File: src/rtl/pipe_skid_reg.sv
// Elastic pipeline-stage register with optional two-entry skid buffer.
// Moves a payload from producer to consumer under valid/ready handshakes.
// With SKID=1, in_ready comes straight from a flop, which cuts the stall
// path from out_ready back to the producer.
// Ports:
//   clk, reset          - clock, synchronous active-high reset
//   flush               - synchronous flush; drops held and incoming payloads
//   in_valid/in_ready   - producer handshake; in_data is the producer payload
//   out_valid/out_ready - consumer handshake; out_data is the consumer payload
//   occupancy           - number of valid entries held (0..2)
//   stall_cnt           - saturating count of out_valid & ~out_ready cycles
module pipe_skid_reg #(
    parameter int unsigned       DATA_W     = 64,
    parameter logic [DATA_W-1:0] RESET_DATA = '0,
    parameter bit                SKID       = 1'b1,
    parameter int unsigned       CNT_W      = 16
) (
    input  logic              clk,
    input  logic              reset,
    input  logic              flush,
    input  logic              in_valid,
    output logic              in_ready,
    input  logic [DATA_W-1:0] in_data,
    output logic              out_valid,
    input  logic              out_ready,
    output logic [DATA_W-1:0] out_data,
    output logic [1:0]        occupancy,
    output logic [CNT_W-1:0]  stall_cnt
);

    localparam logic [CNT_W-1:0] CNT_MAX = '1;

    logic              m_vld, s_vld;
    logic [DATA_W-1:0] m_dat, s_dat;
    logic              m_vld_n, s_vld_n;
    logic [DATA_W-1:0] m_dat_n, s_dat_n;
    logic              in_fire, out_fire;

    assign out_valid = m_vld;
    assign out_data  = m_dat;
    assign occupancy = 2'(m_vld) + 2'(s_vld);
    assign in_fire   = in_valid & in_ready;
    assign out_fire  = m_vld & out_ready;

    // Registered ready with skid slot; combinational pass-through otherwise.
    generate
        if (SKID) begin : g_skid_rdy
            assign in_ready = ~s_vld;
        end else begin : g_reg_rdy
            assign in_ready = ~m_vld | out_ready;
        end
    endgenerate

    // Next-state for the storage slots; state is implied by {m_vld, s_vld}.
    always_comb begin
        m_vld_n = m_vld;
        m_dat_n = m_dat;
        s_vld_n = s_vld;
        s_dat_n = s_dat;
        if (SKID) begin
            if (!m_vld) begin
                // empty
                if (in_fire) begin
                    m_vld_n = 1'b1;
                    m_dat_n = in_data;
                end
            end else if (!s_vld) begin
                // one entry
                if (in_fire && out_fire) begin
                    m_dat_n = in_data;
                end else if (in_fire) begin
                    s_vld_n = 1'b1;
                    s_dat_n = in_data;
                end else if (out_fire) begin
                    m_vld_n = 1'b0;
                    m_dat_n = RESET_DATA;
                end
            end else begin
                // full: skid entry moves up once main drains
                if (out_fire) begin
                    m_dat_n = s_dat;
                    s_vld_n = 1'b0;
                    s_dat_n = RESET_DATA;
                end
            end
        end else begin
            if (in_fire) begin
                m_vld_n = 1'b1;
                m_dat_n = in_data;
            end else if (out_fire) begin
                m_vld_n = 1'b0;
                m_dat_n = RESET_DATA;
            end
        end
    end

    // State update; flush clears the slots but leaves the stall counter alone.
    always_ff @(posedge clk) begin
        if (reset) begin
            m_vld     <= 1'b0;
            s_vld     <= 1'b0;
            m_dat     <= RESET_DATA;
            s_dat     <= RESET_DATA;
            stall_cnt <= '0;
        end else if (flush) begin
            m_vld     <= 1'b0;
            s_vld     <= 1'b0;
            m_dat     <= RESET_DATA;
            s_dat     <= RESET_DATA;
        end else begin
            m_vld <= m_vld_n;
            s_vld <= s_vld_n;
            m_dat <= m_dat_n;
            s_dat <= s_dat_n;
            if (m_vld && !out_ready && stall_cnt != CNT_MAX) begin
                stall_cnt <= stall_cnt + CNT_W'(1);
            end
        end
    end

endmodule

File: config.mk
export PLATFORM = asap7
export DESIGN_NAME = pipe_skid_reg
export DESIGN_NICKNAME = d
export VERILOG_FILES = /design/src/rtl/pipe_skid_reg.sv
export SDC_FILE = /design/constraint.sdc
export NUM_CORES = 1
export LEC_CHECK = 0
export ABC_AREA = 1
export BUFFER_PORTS_ARGS = -buffer_cell BUFx2_ASAP7_75t_R
export CELL_PAD_IN_SITES_DETAIL_PLACEMENT = 0
export CELL_PAD_IN_SITES_GLOBAL_PLACEMENT = 1
export CORE_AREA = 0.5 0.5 14.6 21.7
export CORNER = BC
export CTS_CLUSTER_DIAMETER = 30
export CTS_CLUSTER_SIZE = 40
export DETAILED_ROUTE_END_ITERATION = 10
export DIE_AREA = 0 0 15.1 22.2
export GPL_TIMING_DRIVEN = 0
export HOLD_SLACK_MARGIN = 12.0
export PLACE_DENSITY_LB_ADDON = 0.1
export SYNTH_ARGS = -nofsm -noshare
export SYNTH_HDL_FRONTEND = slang
export SYNTH_SLANG_ARGS = --single-unit
File: constraint.sdc
# times in ps, capacitances in fF
create_clock -name clk -period 320 [get_ports clk]
set_input_delay 32 -clock clk [delete_from_list [all_inputs] [get_ports clk]]
set_output_delay 32 -clock clk [all_outputs]
set_load 2 [all_outputs]
==> run_results.csv, run 1 <==
group,metric,value,unit
cts,insertion_delay,64,ps
die,core-area,296,µm²
timing,relSlewSlack,0.801,
synthesis,synth_cell_types,20,
global_routing,grt_pass1_vias,8058,
critical_path,ff2ff_setup_slack,110,ps
pwr,p_int,1320,µW
placement,gp_congestion,0.537,
synthesis,synth-xor-area-share,0.00298,
pwr,vdd_drop_max,4.51,mV
drt,vias,8281,
synthesis,yosysTopAreaCellShare,0.396,
synthesis,yosys.area_share.simple,0.173,
drt,drc,0,
timing,timing.final.ws_setup,63.4,ps
pwr,combPwrFrac,0.152,
synthesis,synth_compound_area_frac,0.318,
synthesis,synth_nets,985,
cts,cts_root_buf,"BUFx4",
pwr,clock_power_share,0.427,
finish,nets,1292,
die,die_y,22.2,µm
die,io_pins,153,
placement,dp_hpwl,1780,µm
pwr,swShare,0.229,
critical_path,worstPathMaxFanout,10,
synthesis,synth_comb_area_leader,"compound AO/OA/AOI/OAI gates",
synthesis,synth_fa_ha_area_frac,0,
die,die_x,15.1,µm
timing,finalCritPeriodShare,0.802,
synthesis,synth.area.top_cells,"DFFHQNx1 (40%), OA21x2 (19%), AO21x1 (11%), AND2x2 (11%), INVx1 (6.1%)",
global_routing,grt_overflow_total,0,
drt,via_per_inst,5.95,
drt,wl,2530,µm
synthesis,ys_seq_area_frac,0.396,
timing,fin_worst_skew,3.43,ps
critical_path,end_kind,"output port",
timing,min_period,257,ps
finish,ff_latch_area,42.6,µm²
pwr,p_leak,0.0937,µW
synthesis,synth.largest_area_cell,"DFFHQNx1",
synthesis,syn-cell-area,107,µm²
critical_path,r2r-start,"out_valid",
finish,mostFrequentLayoutCells,"BUFx2 (343), OA21x2 (195), INVx1 (151)",
pwr,power-per-cell-area,12400,nW/µm²
finish,multi_input_area,53.1,µm²
die,start_util,0.363,
synthesis,synthCells,916,
synthesis,synth.avg_cell_area,0.117,µm²
cts,clkSinkCount,146,
global_routing,track_usage,0.0955,
timing,setup_tns,0,ps
die,num_rows,78,
cts,clkTransAtPathRegs,12,ps
cts,clockBufferDepth,2,
cts,tritoncts,"built",
synthesis,synth-seq-cells,146,
drt,first_pass_iters,3,
pwr,p_sw,392,µW
critical_path,rr_endpoint,"out_data[33]",
pwr,p_total,1720,µW
placement,port_buffers,151,
timing,drv_slew,0,
run,maxCapViolCount,0,
cts,htree_levels,4,
pwr,seq_power_share,0.421,
critical_path,critPathRequiredTime,288,ps
cts,cts_made_buffers,17,
global_routing,grt_pass1_wl,3990,µm
min_path,hp-start,"in_data[41]",
critical_path,critPathKind,"reg2out",
min_path,holdPathStages,5,
global_routing,grt_max_degree,17,
cts,postCtsResizedCells,0,
synthesis,yosys_warnings,1,
finish,final_common_cell,"BUFx2",
min_path,holdPathEnd,"s_dat[41]",
timing,rsz0062_at_grt,"no",
min_path,hold_class,"in2reg",
finish,area_growth,28.9,%
finish,diodes,0,
finish,nFillCells,1713,
timing,final_hold_viol_count,0,
drt,drt-initial-drc-count,58,
timing,fmax,3900,MHz
die,dieArea,335,µm²
drt,antenna_left,0,
placement,place_ws,103,ps
finish,drive_gt1_frac,0.585,
status,status,"complete, no violations",
timing,setup_viol_count_final,0,
critical_path,rr_worst_depth,7,
timing,worst_slew_pin_slew,63.8,ps
critical_path,arrival,225,ps
drt,wire_per_inst,1.82,µm
critical_path,cp-start-kind,"register",
-- power by group through the flow --
stage                     Sequential [µW]  Clock, µW  Combinational [µW]
after CTS                             722        742                 264
after floorplan                       742          0                 165
after global routing                  721        768                 275
after detailed placement              742          0                 227
after global placement                742          0                 227
final                                 721        733                 261
-- critical path, stage by stage (launching register included) --
cell and delay [ps]:
DFFHQNx1 54, NOR2x1 23, BUFx2 29, BUFx2 29
BUFx2 21
-- metrics by stage --
stage | cell area [µm²] | utilization | hold slack [ps] | instances
2_1_floorplan | 107 | - | 36.9 | 916
3_3_place_gp | 123 | 0.416 | 40.3 | 1223
3_5_place_dp | 123 | 0.416 | 40.4 | 1223
4_1_cts | 138 | 0.468 | 12.8 | 1391
5_1_grt | 139 | 0.469 | 14.8 | 1392
6_report | 139 | 0.469 | 18.4 | 1392
-- worst max-delay path by stage --
stage	start	end	depth (start not counted)
2_1_floorplan	s_vld	s_dat[29]	7
3_3_place_gp	out_valid	out_data[33]	7
3_5_place_dp	out_valid	out_data[33]	7
4_1_cts	out_valid	occupancy[1]	4
5_1_grt	out_valid	occupancy[1]	4
6_report	out_valid	occupancy[1]	4
-- timing repair --
item	in CTS	in global routing
hold endpoints to repair	145	3
endpoints found under the setup margin	0	0
hold buffers	136	1
setup buffers	0	0
-- synthesized netlist by cell type --
library cell,instances
OA21x2,195
AO21x1,137
NAND2x2,3
NAND3x1,6
AOI21x1,14
OAI21x1,6
BUFx3,14
NOR2x1,26
BUFx2,49
NOR2x2,3
AND2x2,132
NAND2x1,14
XOR2x2,2
DFFHQNx1,146
BUFx6f,2
AND3x1,7
NOR3x1,6
INVx1,151
INVx2,2
OR2x2,1
-- per-layer routing --
metal	track usage	wire [µm]	up-vias
M5	0.0241	55	0
M6	0	0	0
M3	0.210	1320	290
M1	-	-	3526
M4	0.0295	142	87
M2	0.199	1010	4378
M7	0	0	-
-- cell families (layout without fill, tap and decap cells) --
family	after synthesis	in the layout
flip-flops	146	146
AO/OA/AOI/OAI	352	352
AND/OR/NAND/NOR	198	198
XOR/XNOR	2	2
buffers and inverters	218	538
-- layout make-up --
type / count / share of cell area
timing repair buffer: 288 / 0.152
inverter: 153 / 0.0485
tap: 156 / 0.0328
clock buffer: 32 / 0.0399
sequential: 146 / 0.307
buffer: 65 / 0.0367
multi-input combinational: 552 / 0.383
-- flip-flops by register name, indices dropped and copies added (netlist names) --
signal     flops
out_data      64
s_dat         64
out_valid      1
stall_cnt     16
s_vld          1
(Power assumes the default switching activity.)
==> run 2: changes to the inputs <==
- ABC_AREA: 1 -> 0
- CORE_AREA: 0.5 0.5 14.6 21.7 -> 0.5 0.5 13.8 20.6
- DIE_AREA: 0 0 15.1 22.2 -> 0 0 14.3 21.1
- clock period: 320 -> 253 ps (I/O delays scaled with it)
==> run 2 against run 1 <==
Effect of this change: critical path depth grew 2; core utilization up 3.0 points; power increased by 23%; clock power is 27% higher; sequential power rose by 26%; sequential share of layout area rose by 1.6 points; non-clock buffer count rose by 67; critical path type is now reg2reg; largest power group unchanged.
==> run_results.csv, run 2 <==
group,metric,value,unit
run,maxCapViolCount,0,
pwr,combPwrFrac,0.125,
critical_path,arrival,288,ps
global_routing,grt_max_degree,17,
timing,finalCritPeriodShare,0.926,
placement,gp_congestion,0.535,
synthesis,synth_fa_ha_area_frac,0,
synthesis,yosys.area_share.simple,0.171,
drt,vias,8350,
synthesis,yosysMostFrequentCell,"INVx1",
cts,postCtsResizedCells,0,
timing,fin_worst_skew,3.85,ps
global_routing,grt_pass1_wl,3830,µm
min_path,hold_class,"in2reg",
drt,wire_per_inst,1.86,µm
drt,drc,0,
critical_path,cp-start-kind,"register",
drt,via_per_inst,6.47,
drt,wl_m4,164,µm
finish,area_growth,37.1,%
placement,dpl_cell_area,111,µm²
die,io_pins,153,
status,status,"complete, no violations",
synthesis,synth_compound_area_frac,0.262,
drt,m2Wirelength,929,µm
cts,clkTransAtPathRegs,12,ps
cts,clkSinkCount,146,
cts,ctsHoldBuffers,184,
synthesis,ys_seq_area_frac,0.443,
cts,cts_setup_buffers,0,
die,start_util,0.364,
finish,stdcell_area,132,µm²
drt,wl_m3,1250,µm
timing,min_period,234,ps
cts,clockBufferDepth,2,
cts,cts_made_buffers,17,
die,core-area,264,µm²
pwr,p_int,1640,µW
timing,setup_viol_count_final,0,
global_routing,grt_overflow_total,0,
synthesis,yosysTopAreaCellShare,0.443,
timing,worst_slew_pin_slew,62.7,ps
synthesis,synth_cell_types,25,
critical_path,end_kind,"register",
pwr,power-per-cell-area,16000,nW/µm²
finish,mostFrequentLayoutCells,"BUFx2 (424), INVx1 (147), DFFHQNx1 (146)",
die,die_y,21.1,µm
pwr,clock_power_share,0.444,
synthesis,synth.avg_cell_area,0.127,µm²
drt,antenna_left,0,
placement,dp_hpwl,1670,µm
synthesis,synthFlopType,"DFFHQNx1",
timing,final_hold_viol_count,0,
cts,htree_levels,4,
timing,rsz0062_at_grt,"no",
cts,insertion_delay,62,ps
synthesis,ys_async_sr_fraction,0,
synthesis,yosys_warnings,1,
cts,cts_root_buf,"BUFx4",
pwr,vdd_drop_max,4.81,mV
timing,setup_tns,0,ps
drt,drt-initial-drc-count,189,
timing,fmax,4270,MHz
pwr,p_total,2110,µW
pwr,p_leak,0.0806,µW
critical_path,worstPathMaxFanout,7,
drt,wl,2410,µm
synthesis,synth-seq-cells,146,
global_routing,grt_pass1_vias,8241,
pwr,p_sw,470,µW
finish,fin_util,0.499,
synthesis,synth.area.top_cells,"DFFHQNx1 (44%), AO221x1 (9.7%), OA211x2 (7.9%), AND3x1 (6.9%), OA21x2 (6.9%)",
critical_path,critPathKind,"reg2reg",
timing,relSlewSlack,0.804,
synthesis,synth_comb_area_leader,"compound AO/OA/AOI/OAI gates",
finish,nets,1200,
finish,nFillCells,1462,
critical_path,critPathRequiredTime,307,ps
synthesis,synth_common_cells,"INVx1 (147), DFFHQNx1 (146), AND3x1 (76)",
cts,tritoncts,"built",
synthesis,synthCells,758,
timing,drv_slew,0,
global_routing,track_usage,0.0973,
placement,port_buffers,151,
synthesis,synth_nets,827,
die,die_x,14.3,µm
finish,final_common_cell,"BUFx2",
pwr,seq_power_share,0.431,
synthesis,synth-xor-area-share,0.00667,
synthesis,syn-cell-area,96.1,µm²
die,num_rows,74,
drt,first_pass_iters,4,
die,dieArea,302,µm²
pwr,swShare,0.223,
finish,diodes,0,
synthesis,synth.largest_area_cell,"DFFHQNx1",
finish,drive_gt1_frac,0.522,
[run 2: final timing paths]
kind                        end  slack, ps  depth (start not counted)    startpoint
setup / recovery  stall_cnt[15]         19                          6  stall_cnt[0]
hold / removal     out_data[16]         14                          4   in_data[16]
setup reg to reg  stall_cnt[15]         19                          6  stall_cnt[0]
hold reg to reg    stall_cnt[4]         49                          2  stall_cnt[4]
[run 2: final cells by class]
type / count / area [µm²] / area share
multi-input cells: 398 / 42.2 / 0.320
clock buffers: 31 / 5.57 / 0.0423
well taps: 148 / 4.32 / 0.0327
repair buffers: 354 / 25.8 / 0.196
inverters: 148 / 6.49 / 0.0492
plain buffers: 66 / 4.83 / 0.0366
flip-flops and latches: 146 / 42.6 / 0.323
[run 2: cell families after synthesis]
family | Yosys count
buffers and inverters | 214
AO/OA/AOI/OAI | 210
AND/OR/NAND/NOR | 184
flip-flops | 146
XOR/XNOR | 4
[run 2: metal layers]
layer / vias to the layer above / global-route usage / share of wire
M7: - / 0 / 0
M6: 0 / 0 / 0
M5: 2 / 0.0275 / 0.027
M4: 104 / 0.0291 / 0.068
M3: 426 / 0.212 / 0.52
M2: 4491 / 0.202 / 0.39
M1: 3327 / - / -
[run 2: power by group through the flow]
| stage | Clock (µW) | Combinational, µW | Sequential (µW) |
|---|---|---|---|
| floorplan | 0 | 134 | 935 |
| global placement | 0 | 207 | 935 |
| detailed placement | 0 | 208 | 935 |
| CTS | 946 | 259 | 909 |
| global route | 968 | 277 | 909 |
| finish | 934 | 264 | 909 |
[run 2: critical path, cell delays in order (launching register included)]
cell and delay [ps]:
DFFHQNx1 52, OR5x1 45, OR5x1 45, OR3x2 32, OR3x1 26, AOI21x1 10, BUFx2 14
[run 2: stage by stage]
step | hold WS [ps] | cells | setup slack [ps]
floorplan | 20.0 | 758 | 42.2
global placement | 39.3 | 1057 | 33.3
detailed placement | 39.5 | 1057 | 31.8
CTS | 12.1 | 1272 | 22.1
global route | 12.1 | 1291 | 15.0
finish | 14.4 | 1291 | 18.8
==> run 3: changes to the inputs <==
- clock period: 253 -> 210 ps (I/O delays scaled with it)
==> run 3 against run 2 <==
Effect of this change: clock-buffer cell count shrank 5; sequential power is 21% higher; clock power is essentially flat; largest power group is now registers; first-iteration DRC count is 38% higher; die area unchanged; clock skew down 0.64 ps.
==> run_results.csv, run 3 (synthesis results as in run 2) <==
group,metric,value,unit
cts,tritoncts,"built",
cts,clkTransAtPathRegs,11,ps
critical_path,critPathRequiredTime,266,ps
cts,cts_root_buf,"BUFx4",
timing,rsz0062_at_grt,"no",
critical_path,cpMostUsedCell,"OR5x1",
die,num_rows,74,
cts,cts_made_buffers,17,
critical_path,cp_cell_sequence,"OR5x1 -> OR5x1 -> OR3x2 -> OR3x1 -> AND3x2",
min_path,hold_class,"in2reg",
die,dieArea,302,µm²
drt,drc,0,
timing,min_period,205,ps
finish,area_growth,36.3,%
timing,drv_slew,0,
pwr,power-per-cell-area,18000,nW/µm²
timing,worst_slew_pin_slew,65.0,ps
die,die_y,21.1,µm
drt,wl_m3,1240,µm
cts,htree_levels,4,
timing,final_hold_viol_count,0,
cts,clkSinkCount,146,
critical_path,arrival,261,ps
placement,dp_hpwl,1670,µm
die,core-area,264,µm²
finish,stdcell_count,1289,
drt,via_per_inst,6.44,
drt,m2Wirelength,913,µm
placement,dp_cells,1057,
critical_path,end_kind,"register",
critical_path,cp_slowest_stage_delay,49,ps
critical_path,crit_slowest_cell,"DFFHQNx1",
status,status,"complete, no violations",
placement,gp_congestion,0.552,
timing,setup_viol_count_final,0,
finish,nFillCells,1487,
drt,wire_per_inst,1.84,µm
die,die_x,14.3,µm
finish,fin_util,0.496,
finish,mostFrequentLayoutCells,"BUFx2 (418), INVx1 (147), DFFHQNx1 (145)",
drt,first_pass_iters,4,
critical_path,worstPathMaxFanout,6,
cts,clockBufferDepth,2,
global_routing,track_usage,0.0975,
global_routing,grt_overflow_total,0,
placement,dpl_cell_area,111,µm²
cts,insertion_delay,63,ps
placement,port_buffers,151,
timing,setup_tns,0,ps
pwr,vdd_drop_max,6.01,mV
global_routing,grt_max_degree,17,
finish,nets,1203,
critical_path,critPathKind,"reg2reg",
drt,drt-initial-drc-count,260,
finish,final_common_cell,"BUFx2",
drt,wl,2370,µm
finish,drive_gt1_frac,0.522,
timing,relSlewSlack,0.797,
timing,fmax,4890,MHz
finish,diodes,0,
global_routing,grt_pass1_wl,3860,µm
die,start_util,0.364,
drt,antenna_left,0,
global_routing,grt_pass1_vias,8237,
placement,place_ws,-10.5,ps
finish,stdcell_area,131,µm²
drt,wl_m4,140,µm
timing,fin_worst_skew,3.21,ps
die,io_pins,153,
timing,timing.final.ws_setup,5.48,ps
drt,vias,8295,
critical_path,cp-start-kind,"register",
timing,finalCritPeriodShare,0.974,
run,maxCapViolCount,0,
pwr,p_leak,0.0794,µW
==> run 3: cell count changes in the layout (fill, tap and decap cells not counted), sizes merged <==
cell / previous run / this run
BUF: 451 / 449
==> run 3: metal layers <==
layer | up-vias | global-route usage | share of wire
M7 | - | 0 | 0
M6 | 0 | 0 | 0.0017
M5 | 3 | 0.0302 | 0.032
M4 | 106 | 0.0290 | 0.059
M3 | 416 | 0.210 | 0.52
M2 | 4442 | 0.204 | 0.38
M1 | 3328 | - | -
==> run 3: where the power goes <==
group          switching (µW)  internal [µW]  leakage, µW
clock                     385            546      0.00391
sequential               8.72           1090       0.0240
combinational             150            179       0.0515
total                     543           1810       0.0794
==> run 3: critical path, delay by kind of cell (launching register included) <==
kind | cells | cell delay, ps
flops | 1 | 49
simple gates | 5 | 148
==> run 3: worst paths after layout <==
check | depth (start not counted) | end | startpoint | slack [ps]
max | 5 | stall_cnt[14] | stall_cnt[1] | 5
min | 6 | stall_cnt[15] | reset | 17
max reg2reg | 5 | stall_cnt[14] | stall_cnt[1] | 5
min reg2reg | 1 | stall_cnt[15] | stall_cnt[15] | 42
==> run 3: repair_timing <==
action	CTS	global route
setup buffers	1	1
endpoints found under the hold margin	142	0
resized for setup	3	7
setup endpoints to repair	4	58
pin swaps	1	1
hold buffers	204	0
==> run 3: final cells by class <==
cell class	instances	area, µm²	area share
Sequential cell	146	42.6	0.325
Buffer	66	5.02	0.0383
Multi-Input combinational cell	398	42.2	0.322
Clock buffer	26	4.32	0.0329
Tap cell	148	4.32	0.0329
Inverter	148	6.49	0.0495
Timing Repair Buffer	357	26.1	0.199
==> run 3: stage by stage <==
stage                     hold slack [ps]  total power, µW
after global placement               33.8             1380
after detailed placement             34.2             1380
after floorplan                      15.7             1290
after CTS                            13.7             2370
after global routing                 15.0             2420
final                                16.9             2360
